<file path="config.mk">
export PLATFORM = ihp-sg13g2
export DESIGN_NAME = rename_map_table
export DESIGN_NICKNAME = d
export VERILOG_FILES = /design/src/rtl/rename_map_table.sv
export SDC_FILE = /design/constraint.sdc
export NUM_CORES = 1
export LEC_CHECK = 0
export BUFFER_PORTS_ARGS = -buffer_cell sg13g2_buf_2
export CAP_MARGIN = 40
export CORE_MARGIN = 30
export CORE_UTILIZATION = 38
export CTS_BUF_LIST = sg13g2_buf_4 sg13g2_buf_8 sg13g2_buf_16
export CTS_CLUSTER_DIAMETER = 60
export DETAILED_ROUTE_END_ITERATION = 6
export SYNTH_ARGS = -nofsm -noshare
export SYNTH_HDL_FRONTEND = slang
export SYNTH_SLANG_ARGS = --single-unit
</file>
<file path="constraint.sdc">
create_clock -name i_clk -period 1.4 [get_ports i_clk]
set_clock_uncertainty 0.05 [all_clocks]
set_input_delay 0 -clock i_clk [delete_from_list [all_inputs] [get_ports i_clk]]
set_output_delay 0 -clock i_clk [all_outputs]
set_load 0.01 [all_outputs]
</file>
<file path="src/rtl/rename_map_table.sv">
// -----------------------------------------------------------------------------
// rename_map_table
//
// Register-rename map table for the dispatch stage. It sits directly after the
// free list. Each dispatch cycle it does three things:
//   - reads the physical mappings and ready bits of both sources;
//   - replaces the destination mapping with the free-list head (T_new);
//   - hands the displaced mapping (T_old) to the ROB.
// Per-architectural-register ready bits are set from CDB broadcasts. A single
// branch checkpoint of map + ready bits is held and restored on misprediction.
//
// Ports:
//   i_clk               system clock, rising edge
//   i_rst_n             asynchronous active-low reset
//   i_dispatch_en       instruction presented for rename
//   i_dest_valid        instruction writes a destination
//   i_dest_arch         destination architectural register
//   i_src1_arch/2       source architectural registers
//   i_free_reg          free-list head (T_new)
//   i_free_empty        free list empty
//   i_branch_dispatch   dispatching a branch: take a checkpoint
//   i_branch_correct    outstanding branch resolved correct: release checkpoint
//   i_branch_incorrect  outstanding branch mispredicted: restore checkpoint
//   i_cdb_valid/i_cdb_tag  CDB broadcast
//   o_src1_tag/2, o_src1_ready/2  source mappings and availability
//   o_t_old             previous mapping of the destination (to ROB)
//   o_t_new             equals i_free_reg
//   o_rename_fire       rename accepted (drives free-list pop)
//   o_stall             dispatch requested but refused
//   o_checkpoint_valid  a checkpoint is held
// -----------------------------------------------------------------------------
module rename_map_table #(
    parameter int NUM_GEN_REG  = 32,
    parameter int NUM_PHYS_REG = 64,
    parameter int ZERO_REG     = 31,
    localparam int PR_W        = $clog2(NUM_PHYS_REG),
    localparam int AR_W        = $clog2(NUM_GEN_REG)
) (
    input  logic            i_clk,
    input  logic            i_rst_n,
    input  logic            i_dispatch_en,
    input  logic            i_dest_valid,
    input  logic [AR_W-1:0] i_dest_arch,
    input  logic [AR_W-1:0] i_src1_arch,
    input  logic [AR_W-1:0] i_src2_arch,
    input  logic [PR_W-1:0] i_free_reg,
    input  logic            i_free_empty,
    input  logic            i_branch_dispatch,
    input  logic            i_branch_correct,
    input  logic            i_branch_incorrect,
    input  logic            i_cdb_valid,
    input  logic [PR_W-1:0] i_cdb_tag,
    output logic [PR_W-1:0] o_src1_tag,
    output logic [PR_W-1:0] o_src2_tag,
    output logic            o_src1_ready,
    output logic            o_src2_ready,
    output logic [PR_W-1:0] o_t_old,
    output logic [PR_W-1:0] o_t_new,
    output logic            o_rename_fire,
    output logic            o_stall,
    output logic            o_checkpoint_valid
);

    localparam logic [AR_W-1:0] ZERO_ARCH = AR_W'(ZERO_REG);

    // Live map and its checkpoint copy
    logic [PR_W-1:0]        r_map      [NUM_GEN_REG];
    logic [NUM_GEN_REG-1:0] r_ready;
    logic [PR_W-1:0]        r_cp_map   [NUM_GEN_REG];
    logic [NUM_GEN_REG-1:0] r_cp_ready;
    logic                   r_cp_valid;

    logic [PR_W-1:0]        w_map_next [NUM_GEN_REG];
    logic [NUM_GEN_REG-1:0] w_ready_next;
    logic [NUM_GEN_REG-1:0] w_cp_ready_cdb;

    logic w_need_reg;
    logic w_stall;
    logic w_fire;
    logic w_capture;

    // ------------------------------------------------------------------
    // Dispatch control
    // ------------------------------------------------------------------
    assign w_need_reg = i_dest_valid && (i_dest_arch != ZERO_ARCH);

    // A second branch may only go when the held checkpoint is released in
    // the same cycle. A misprediction suppresses dispatch entirely.
    assign w_stall = i_dispatch_en && !i_branch_incorrect &&
                     ((w_need_reg && i_free_empty) ||
                      (i_branch_dispatch && r_cp_valid && !i_branch_correct));

    assign w_fire    = i_dispatch_en && !i_branch_incorrect && !w_stall && w_need_reg;
    assign w_capture = i_dispatch_en && i_branch_dispatch && !w_stall && !i_branch_incorrect;

    // ------------------------------------------------------------------
    // Per-entry next state
    // ------------------------------------------------------------------
    generate
        for (genvar gi = 0; gi < NUM_GEN_REG; gi++) begin : g_entry
            logic w_live_hit;
            logic w_cp_hit;
            logic w_wr_sel;

            assign w_live_hit = i_cdb_valid && (r_map[gi] == i_cdb_tag);
            assign w_cp_hit   = i_cdb_valid && (r_cp_map[gi] == i_cdb_tag);
            assign w_wr_sel   = w_fire && (i_dest_arch == AR_W'(gi));

            // Checkpoint ready bits also track the CDB so a restore is current
            assign w_cp_ready_cdb[gi] = r_cp_ready[gi] | w_cp_hit;

            // Restore beats rename; the rename's ready=0 beats the CDB
            // (a freshly allocated tag cannot be in flight on the CDB).
            assign w_map_next[gi]   = i_branch_incorrect ? r_cp_map[gi] :
                                      w_wr_sel           ? i_free_reg   :
                                                           r_map[gi];
            assign w_ready_next[gi] = i_branch_incorrect ? w_cp_ready_cdb[gi] :
                                      w_wr_sel           ? 1'b0 :
                                                           (r_ready[gi] | w_live_hit);
        end
    endgenerate

    // ------------------------------------------------------------------
    // State registers
    // ------------------------------------------------------------------
    always_ff @(posedge i_clk or negedge i_rst_n) begin
        if (!i_rst_n) begin
            for (int i = 0; i < NUM_GEN_REG; i++) begin
                r_map[i]    <= PR_W'(i);
                r_cp_map[i] <= PR_W'(i);
            end
            r_ready    <= '1;
            r_cp_ready <= '1;
        end else begin
            for (int i = 0; i < NUM_GEN_REG; i++) begin
                r_map[i] <= w_map_next[i];
                // Snapshot reflects the map as it will be after this edge
                if (w_capture) begin
                    r_cp_map[i] <= w_map_next[i];
                end
            end
            r_ready    <= w_ready_next;
            r_cp_ready <= w_capture ? w_ready_next : w_cp_ready_cdb;
        end
    end

    always_ff @(posedge i_clk or negedge i_rst_n) begin
        if (!i_rst_n) begin
            r_cp_valid <= 1'b0;
        end else if (i_branch_incorrect) begin
            r_cp_valid <= 1'b0;
        end else if (w_capture) begin
            r_cp_valid <= 1'b1;
        end else if (i_branch_correct) begin
            r_cp_valid <= 1'b0;
        end
    end

    // ------------------------------------------------------------------
    // Outputs
    // ------------------------------------------------------------------
    assign o_src1_tag   = r_map[i_src1_arch];
    assign o_src2_tag   = r_map[i_src2_arch];
    // Same-cycle CDB bypass so a waking source is seen as ready immediately
    assign o_src1_ready = r_ready[i_src1_arch] ||
                          (i_cdb_valid && (i_cdb_tag == o_src1_tag)) ||
                          (i_src1_arch == ZERO_ARCH);
    assign o_src2_ready = r_ready[i_src2_arch] ||
                          (i_cdb_valid && (i_cdb_tag == o_src2_tag)) ||
                          (i_src2_arch == ZERO_ARCH);

    assign o_t_old            = r_map[i_dest_arch];
    assign o_t_new            = i_free_reg;
    assign o_rename_fire      = w_fire;
    assign o_stall            = w_stall;
    assign o_checkpoint_valid = r_cp_valid;

endmodule

</file>
==> results of run 1 <==
## metal layers
layer | global-route usage | up-vias | routed length, um
Metal4 | 0.00566 | 28 | 9260
Metal2 | 0.218 | 11700 | 68300
Metal1 | - | 11700 | -
Metal3 | 0.162 | 1086 | 68200
Metal5 | 0.000372 | - | 250
## worst max-delay path: stages (launching register included)
cell	delay [ns]
dfrbpq_1	0.26
mux4_1	0.25
mux4_1	0.25
nor2_2	0.06
nor4_2	0.17
xnor2_1	0.13
nand4_1	0.11
o21ai_1	0.25
buf_2	0.15
buf_8	0.07
## cell usage in the layout (no fill, tap or decap), drive strengths merged, types with 66 or more instances in the layout
cell type and n:
inv 99, xor2 152, nand4 69, nand3 68
mux2 506, buf 1158, o21ai 210, xnor2 229
nand2 183, mux4 165, dfrbpq 447, nor2 66
## cell usage after synthesis
cell type,count
mux2_1,506
dfrbpq_1,447
buf_1,247
xnor2_1,229
o21ai_1,210
nand2_1,176
mux4_1,165
xor2_1,152
inv_1,78
nand4_1,69
nand3_1,68
nor2_1,64
buf_2,61
buf_4,54
buf_8,38
a21oi_1,30
nand2b_1,28
and2_1,19
a22oi_1,15
a221oi_1,14
nor2b_1,11
nor3_1,9
nor4_1,8
nor4_2,8
inv_2,7
nand2_2,7
or2_1,6
and4_1,5
a21o_1,4
buf_16,3
nor2_2,2
or3_1,2
nand3b_1,1
nor2b_2,1
or4_1,1
## worst paths after layout
| path | startpoint | endpoint | cells after the start |
|---|---|---|---|
| max | r_map[23]$_DFF_PN0_ | o_src1_ready | 9 |
| min | i_cdb_valid | r_cp_ready[6]$_DFF_PN1_ | 6 |
| max reg2reg | o_checkpoint_valid$_DFFE_PN0P_ | r_map[127]$_DFF_PN1_ | 15 |
| min reg2reg | r_cp_ready[25]$_DFF_PN1_ | r_cp_ready[25]$_DFF_PN1_ | 2 |
| max in group asynchronous | i_rst_n | r_map[144]$_DFF_PN1_ | 7 |
| min in group asynchronous | i_rst_n | r_cp_map[108]$_DFFE_PN1P_ | 3 |
## power breakdown
group	switching (mW)	internal (mW)
Clock	4.28	9.02
Combinational	2.27	2.42
Sequential	0.387	18.2
Total	6.93	29.7
## area by class of cell
cell class                      count  share of cell area
Inverter                           85             0.00761
Timing Repair Buffer             1094               0.191
Multi-Input combinational cell   1810               0.417
Sequential cell                   447               0.325
Clock buffer                       88              0.0578
Clock inverter                     14             0.00147
## logic make-up (layout without fill, tap and decap cells)
logic type / after synthesis / in the layout / synth area share
mux: 671 / 671 / 0.284
xor+xnor: 381 / 381 / 0.102
flops: 447 / 447 / 0.403
compound gates: 273 / 273 / 0.0477
simple gates: 485 / 485 / 0.0785
buf+inv: 488 / 1281 / 0.0853
## timing repair
action                                  in CTS  in global routing
resized for setup                          233                260
pin swaps                                   60                 61
endpoints found under the setup margin     299                448
endpoints found under the hold margin        4                128
setup buffers                               59                 89
hold buffers                                 4                 20
cloned                                       0                  0
## registers in the layout, indices dropped and copies added (netlist names)
signal              flops
o_checkpoint_valid      1
r_ready                31
r_map                 192
r_cp_map              192
r_cp_ready             31
## metrics by stage
| stage | hold slack, ns | setup TNS, ns |
|---|---|---|
| after floorplan | 0.0169 | 0 |
| after global placement | 0.132 | -22.93 |
| after detailed placement | 0.135 | -36.10 |
| after CTS | 0.0143 | -29.22 |
| after global routing | -0.0508 | -144.80 |
| final | 0.172 | -80.53 |
==> flow_summary.json, run 1 <==
{
  "start_util": 0.381,
  "maxSlewHeadroom": 0.835,
  "period_minus_slack_ns": 2.12,
  "synth-warning-count": 1,
  "violations": "fanout limit, setup timing",
  "drive_gt1_frac": 0.244,
  "worstMarginPinSlew_ns": 0.414,
  "routabilityCongestion": 0.577,
  "status": "complete, but fails checks",
  "placed_area_um2": 60000,
  "dp_hpwl_mm": 113,
  "path_max_fanout": 4,
  "drt-vias-per-instance": 6.92,
  "slew_viol_final": 0,
  "power.density_nw_per_um2": 539,
  "final_cell_area_um2": 67900,
  "syn_area_um2": 54400,
  "fillers": 7877,
  "tap_cells": 0,
  "yosysSeqAreaShare": 0.403,
  "clock-root-buffer": "buf_16",
  "worst_setup_path_start_kind": "register",
  "grt_pass1_wl_mm": 204,
  "yosys.area.top_type": "dfrbpq_1",
  "fmax_mhz": 471,
  "leakagePower_nw": 5270,
  "final-seq-area_um2": 22100,
  "rsz0062_at_grt": "true",
  "area_delta_synth_final_pct": 24.9,
  "wl_per_cell_um": 41.3,
  "drt_wl_total_mm": 146,
  "syn_area_per_cell_um2": 19.8,
  "clkLatencyLatePin_ns": 0.39,
  "grt-ovfl-total": 0,
  "yosys-top-cells-area": "dfrbpq_1, mux2_1, mux4_1",
  "drt_first_pass_iters": 6,
  "die_height_um": 438,
  "preCtsSetupSlack_ns": -0.631,
  "ys_ff_latch": 447,
  "critical_path_class": "reg -> out",
  "finalCritPeriodShare": 1.52,
  "dp_cells": 3286,
  "finalSetupViolCount": 450,
  "layout.cells.non_filler": 3538,
  "cts_tree": "built",
  "route.detailed.drc": 0,
  "hold_viol_final": 0,
  "syn_nets": 2781,
  "numCtsBuffers": 80,
  "htree_levels": 4,
  "first_iter_violations": 1959,
  "dr_total_vias": 24500,
  "multi_input_area_um2": 28400,
  "cp.arrival_ns": 2.07,
  "crit_required_ns": 1.35,
  "coreArea_um2": 143000,
  "io_pins": 65,
  "reg2reg_setup_slack_ns": -0.44,
  "rows": 100,
  "drv_fanout": 1,
  "grt_usage": 0.0951,
  "cts_buffer_depth": 3,
  "fp.dieW_um": 438,
  "end_kind": "primary output",
  "nNetsFinal": 3554,
  "clk_pin_slew_ns": 0.02,
  "cap_viol_max_count": 0,
  "min_path_type": "in -> reg",
  "synth_cells": 2745,
  "synth_top_cell_area_share": 0.403,
  "ir_drop_mv": 16.6,
  "drtAntennaViolNets": 0,
  "grt_max_degree": 17,
  "yosysUniqueCellTypes": 35,
  "num_antenna_cells": 0,
  "cts.sinks": 447,
  "worst_slack_ns": -0.721,
  "final_core_util": 0.476,
  "antenna_found_initial": 0,
  "grt_pass1_vias": 24500,
  "port_buffers": 64,
  "power_mw": 36.6,
  "dieArea_um2": 192000
}
Note: power is estimated with default switching activity, not from simulation.
==> run 2: changes to the inputs <==
CTS_CLUSTER_SIZE = 7   (was not set)
TNS_END_PERCENT = 1   (was not set)
==> run 2 against run 1 <==
Effect of this change:
- the run still ends with fanout limit, setup timing unresolved
- first-iteration DRC count down 11%
- worst hold slack worse by 0.14 ns
- clock power up 16%
- largest cell class unchanged
==> flow_summary.json, run 2 (same netlist as run 1, synthesis figures left out) <==
{
  "status": "complete, but fails checks",
  "violations": "fanout limit, setup timing",
  "min_path_type": "in -> reg",
  "grt_pass1_wl_mm": 203,
  "path_max_fanout": 3,
  "die_height_um": 438,
  "route.detailed.drc": 0,
  "port_buffers": 64,
  "antenna_found_initial": 0,
  "cp.arrival_ns": 2.03,
  "drtAntennaViolNets": 0,
  "internal_power_mw": 31.2,
  "seqPwrFrac": 0.484,
  "dp_hpwl_mm": 113,
  "drt_first_pass_iters": 5,
  "start_util": 0.381,
  "worst_slack_ns": -0.675,
  "fillers": 8055,
  "drv_fanout": 1,
  "drt-vias-per-instance": 6.95,
  "drt_wl_total_mm": 143,
  "cap_viol_max_count": 0,
  "final_cell_mix": "buf_1, mux2_1, dfrbpq_1",
  "period_minus_slack_ns": 2.08,
  "leakagePower_nw": 5350,
  "layout.cells.non_filler": 3424,
  "first_iter_violations": 1748,
  "wl_metal4_mm": 7.85,
  "power_mw": 38.4,
  "routabilityCongestion": 0.577,
  "clkPwrFrac": 0.400,
  "worst_setup_path_start_kind": "register",
  "htree_levels": 4,
  "grt_max_degree": 17,
  "slew_viol_final": 0,
  "clkLatencyLatePin_ns": 0.35,
  "cts_buffer_depth": 3,
  "drive_gt1_frac": 0.195,
  "area_delta_synth_final_pct": 20.6,
  "grt_pass1_vias": 24300,
  "worstMarginPinSlew_ns": 0.414,
  "preCtsSetupSlack_ns": -0.631,
  "setup-tns-final_ns": -20.58,
  "rsz0062_at_grt": "true",
  "num_antenna_cells": 0,
  "cts.sinks": 447,
  "io_pins": 65,
  "dp_cells": 3286,
  "grt-ovfl-total": 0,
  "p_sw_mw": 7.22,
  "fp.dieW_um": 438,
  "final_common_cell": "buf_1",
  "cts_tree": "built",
  "routed.top_layer": "Metal5",
  "dieArea_um2": 192000,
  "end_kind": "primary output",
  "fmax_mhz": 482,
  "crit_required_ns": 1.35,
  "hold_viol_final": 0,
  "finalCritPeriodShare": 1.48,
  "wl_metal3_mm": 67.6,
  "rows": 100,
  "biggestRegsByFlops": "r_cp_map x192, r_map x192",
  "critical_path_class": "reg -> out",
  "ir_drop_mv": 17.8,
  "clk_pin_slew_ns": 0.02,
  "clock-root-buffer": "buf_16",
  "wl_per_cell_um": 41.6,
  "coreArea_um2": 143000,
  "dr_total_vias": 23800,
  "grt_usage": 0.0948,
  "tap_cells": 0,
  "wl_metal2_mm": 66.9,
  "comb_power_share": 0.116,
  "maxSlewHeadroom": 0.835,
  "nNetsFinal": 3438,
  "numCtsBuffers": 89,
  "power.density_nw_per_um2": 586,
  "finalSetupViolCount": 307,
  "switching_share": 0.188
}
[run 2: what timing repair did]
| action | 4_1_cts | 5_1_grt |
|---|---|---|
| pin swaps | 20 | 20 |
| hold buffers | 3 | 0 |
| setup buffers | 16 | 10 |
| endpoints found under the setup margin | 333 | 413 |
| endpoints found under the hold margin | 3 | 0 |
| resized for setup | 117 | 59 |
[run 2: path summary, 6_finish.rpt]
check	startpoint	to	slack, ns	cells after the start
max in group asynchronous	i_rst_n	r_map[158]$_DFF_PN1_	0.40	6
min in group asynchronous	i_rst_n	r_map[82]$_DFF_PN1_	0.09	2
max reg2reg	o_checkpoint_valid$_DFFE_PN0P_	r_map[31]$_DFF_PN1_	-0.21	11
min reg2reg	r_cp_ready[26]$_DFF_PN1_	r_cp_ready[26]$_DFF_PN1_	0.26	2
min	i_free_reg[4]	r_cp_map[64]$_DFFE_PN1P_	0.04	3
max	r_map[9]$_DFF_PN1_	o_src1_ready	-0.68	11
[run 2: metal layers]
layer | up-vias | track usage
Metal4 | 27 | 0.00446
Metal1 | 11400 | -
Metal5 | - | 0
Metal2 | 11400 | 0.217
Metal3 | 929 | 0.163
[run 2: critical path: stages, from the launching register on]
cell	delay, ns
dfrbpq_2	0.21
buf_2	0.09
mux4_1	0.22
o21ai_1	0.15
a21oi_2	0.06
a22oi_1	0.19
buf_1	0.13
xnor2_1	0.09
nand4_1	0.15
o21ai_1	0.21
buf_2	0.14
buf_8	0.07
[run 2: cell type report]
| class | instances | area [um2] | share of cell area |
|---|---|---|---|
| Multi-Input combinational cell | 1810 | 28000 | 0.427 |
| Sequential cell | 447 | 22000 | 0.336 |
| Timing Repair Buffer | 969 | 10400 | 0.158 |
| Clock buffer | 104 | 4670 | 0.0713 |
| Inverter | 85 | 484 | 0.00739 |
| Clock inverter | 9 | 79.8 | 0.00122 |
[run 2: power by group through the flow]
stage	sequential (mW)	combinational [mW]	clock, mW
2_1_floorplan	18.5	2.74	0
3_3_place_gp	18.7	4.21	0
3_5_place_dp	18.7	4.25	0
4_1_cts	18.6	4.36	15.4
5_1_grt	18.7	4.73	15.9
6_report	18.6	4.46	15.4
[run 2: stage by stage]
| stage | hold slack [ns] | utilization | instance area [um2] |
|---|---|---|---|
| floorplan | 0.0169 | - | 54400 |
| global placement | 0.132 | 0.420 | 59900 |
| detailed placement | 0.135 | 0.420 | 60000 |
| CTS | 0.0156 | 0.457 | 65300 |
| global route | 0.0100 | 0.459 | 65600 |
| finish | 0.0357 | 0.459 | 65600 |
==> run 3: changes to the inputs <==
CTS_BUF_LIST = not set   (was sg13g2_buf_4 sg13g2_buf_8 sg13g2_buf_16)
clock period = 2.44 ns   (was 1.4 ns; I/O delays follow)
==> run 3 against run 2 <==
Effect of this change:
- the flow finishes with violations (fanout limit)
- largest power group unchanged
- non-clock buffer count fell by 486
- final area fell by 10%
- clock-buffer cell count fell by 3
- flip-flop and latch count did not move
- worst hold slack improved by 0.056 ns
- clock power fell by 44%
- final cell count fell by 14%
- die area did not move
- critical endpoint is now o_src2_ready
==> flow_summary.json, run 3 (same netlist as run 1, synthesis figures left out) <==
{
  "finalSetupViolCount": 0,
  "crit_path_end": "o_src2_ready",
  "die_height_um": 438,
  "grt-ovfl-total": 0,
  "fp.dieW_um": 438,
  "route.detailed.drc": 0,
  "dp_cells": 2819,
  "final_cell_mix": "mux2_1, dfrbpq_1, buf_1",
  "rsz0062_at_grt": "false",
  "reg2reg_setup_slack_ns": 0.32,
  "slew_viol_final": 0,
  "ctsResizeCount": 0,
  "nNetsFinal": 2949,
  "switching_share": 0.183,
  "status": "complete, but fails checks",
  "period_minus_slack_ns": 2.25,
  "path_max_fanout": 5,
  "coreArea_um2": 143000,
  "p_sw_mw": 3.91,
  "layout.cells.non_filler": 2936,
  "seqPwrFrac": 0.500,
  "grt_pass1_wl_mm": 185,
  "clk_pin_slew_ns": 0.02,
  "critical_path_class": "reg -> out",
  "routabilityCongestion": 0.567,
  "cp.arrival_ns": 2.20,
  "drive_gt1_frac": 0.0851,
  "cts_buffer_depth": 3,
  "hold_viol_final": 0,
  "power.density_nw_per_um2": 364,
  "drtAntennaViolNets": 0,
  "num_antenna_cells": 0,
  "cap_viol_max_count": 0,
  "htree_levels": 4,
  "regToRegEndpoint": "r_map[63]$_DFF_PN0_",
  "io_pins": 65,
  "maxSlewHeadroom": 0.780,
  "r2r_cells": 9,
  "r2r_start": "o_checkpoint_valid$_DFFE_PN0P_",
  "fmax_mhz": 445,
  "drv_fanout": 1,
  "power_mw": 21.4,
  "hold_buffers": 6,
  "finalCritPeriodShare": 0.920,
  "min_path_type": "in -> reg",
  "wl_metal4_mm": 4.62,
  "violations": "fanout limit",
  "worstMarginPinSlew_ns": 0.552,
  "final_common_cell": "mux2_1",
  "wl_per_cell_um": 44.0,
  "end_kind": "primary output",
  "dr_total_vias": 21600,
  "biggestRegsByFlops": "r_cp_map x192, r_map x192",
  "first_iter_violations": 1480,
  "cts.sinks": 447,
  "crit_start": "r_map[172]$_DFF_PN0_",
  "worst_setup_path_start_kind": "register",
  "fillers": 8385,
  "numCtsBuffers": 86,
  "cts_tree": "built",
  "max_stage_delay_ns": 0.50,
  "tap_cells": 0,
  "wl_metal2_mm": 61.9,
  "start_util": 0.381,
  "drt-vias-per-instance": 7.37,
  "clkLatencyLatePin_ns": 0.36,
  "clock-root-buffer": "buf_16",
  "leakagePower_nw": 5650,
  "setup-tns-final_ns": 0,
  "grt_usage": 0.0862,
  "comb_power_share": 0.100,
  "ir_drop_mv": 7.82,
  "drt_wl_total_mm": 129,
  "antenna_found_initial": 0,
  "area_delta_synth_final_pct": 8.03,
  "port_buffers": 64,
  "rows": 100,
  "final_core_util": 0.412,
  "dieArea_um2": 192000,
  "clkPwrFrac": 0.400,
  "internal_power_mw": 17.4,
  "worstPathCellList": "mux4_1, nand2b_1, o21ai_1, a221oi_1, xnor2_1, and4_1, a21o_1, buf_2",
  "wl_metal3_mm": 62.3,
  "dp_hpwl_mm": 101,
  "cts_setup_buffers": 0,
  "grt_max_degree": 17,
  "slowest_stage": "a221oi_1",
  "crit_required_ns": 2.39,
  "grt_pass1_vias": 22100,
  "drt_first_pass_iters": 5
}
-- run 3: metal layers --
metal,up-vias,part of all wire,GRT usage
Metal1,10400,-,-
Metal2,10500,0.48,0.197
Metal3,671,0.48,0.150
Metal4,25,0.036,0.00131
Metal5,-,0.0021,0.000283
-- run 3: metrics by stage --
step | cell area [um2] | hold WS (ns) | setup WS (ns)
floorplan | 54400 | 0.0169 | 1.07
global placement | 54000 | 0.126 | 0.356
detailed placement | 54000 | 0.130 | 0.372
CTS | 58800 | 0.0231 | 0.280
global route | 58800 | 0.0253 | 0.110
finish | 58800 | 0.0919 | 0.194
-- run 3: how the worst min path moves through the flow --
| stage | start | to | slack (ns) | cells after the start |
|---|---|---|---|---|
| floorplan | i_free_reg[0] | o_t_new[0] | 0.02 | 1 |
| global placement | i_free_reg[0] | o_t_new[0] | 0.13 | 2 |
| detailed placement | i_free_reg[0] | o_t_new[0] | 0.13 | 2 |
| CTS | i_free_reg[4] | r_map[190]$_DFF_PN0_ | 0.02 | 3 |
| global route | i_rst_n | r_cp_map[28]$_DFFE_PN1P_ | 0.03 | 3 |
| finish | i_free_reg[4] | r_cp_map[178]$_DFFE_PN0P_ | 0.09 | 3 |
-- run 3: power by group through the flow --
stage / combinational, mW / sequential (mW) / clock [mW]
after floorplan: 1.58 / 10.6 / 0
after global placement: 2.07 / 10.8 / 0
after detailed placement: 2.08 / 10.8 / 0
after CTS: 2.10 / 10.7 / 8.56
after global routing: 2.27 / 10.7 / 8.86
final: 2.13 / 10.7 / 8.55
-- run 3: area by class of cell --
| type | instances | area, um2 | area share |
|---|---|---|---|
| sequential | 447 | 21900 | 0.373 |
| timing repair buffer | 483 | 3900 | 0.0664 |
| multi-input combinational | 1810 | 27900 | 0.474 |
| clock buffer | 101 | 4560 | 0.0776 |
| clock inverter | 10 | 68.9 | 0.00117 |
| inverter | 85 | 475 | 0.00809 |
-- run 3: worst max-delay path, delay by kind of cell, from the launching register on --
family                    cells  cell delay (ns)
AOI/OAI and AO/OA             3             0.79
DFF                           1             0.28
and+or+nand+nor               2             0.26
muxes                         1             0.22
xor gates and xnor gates      1             0.19
buffers and inverters         1             0.12
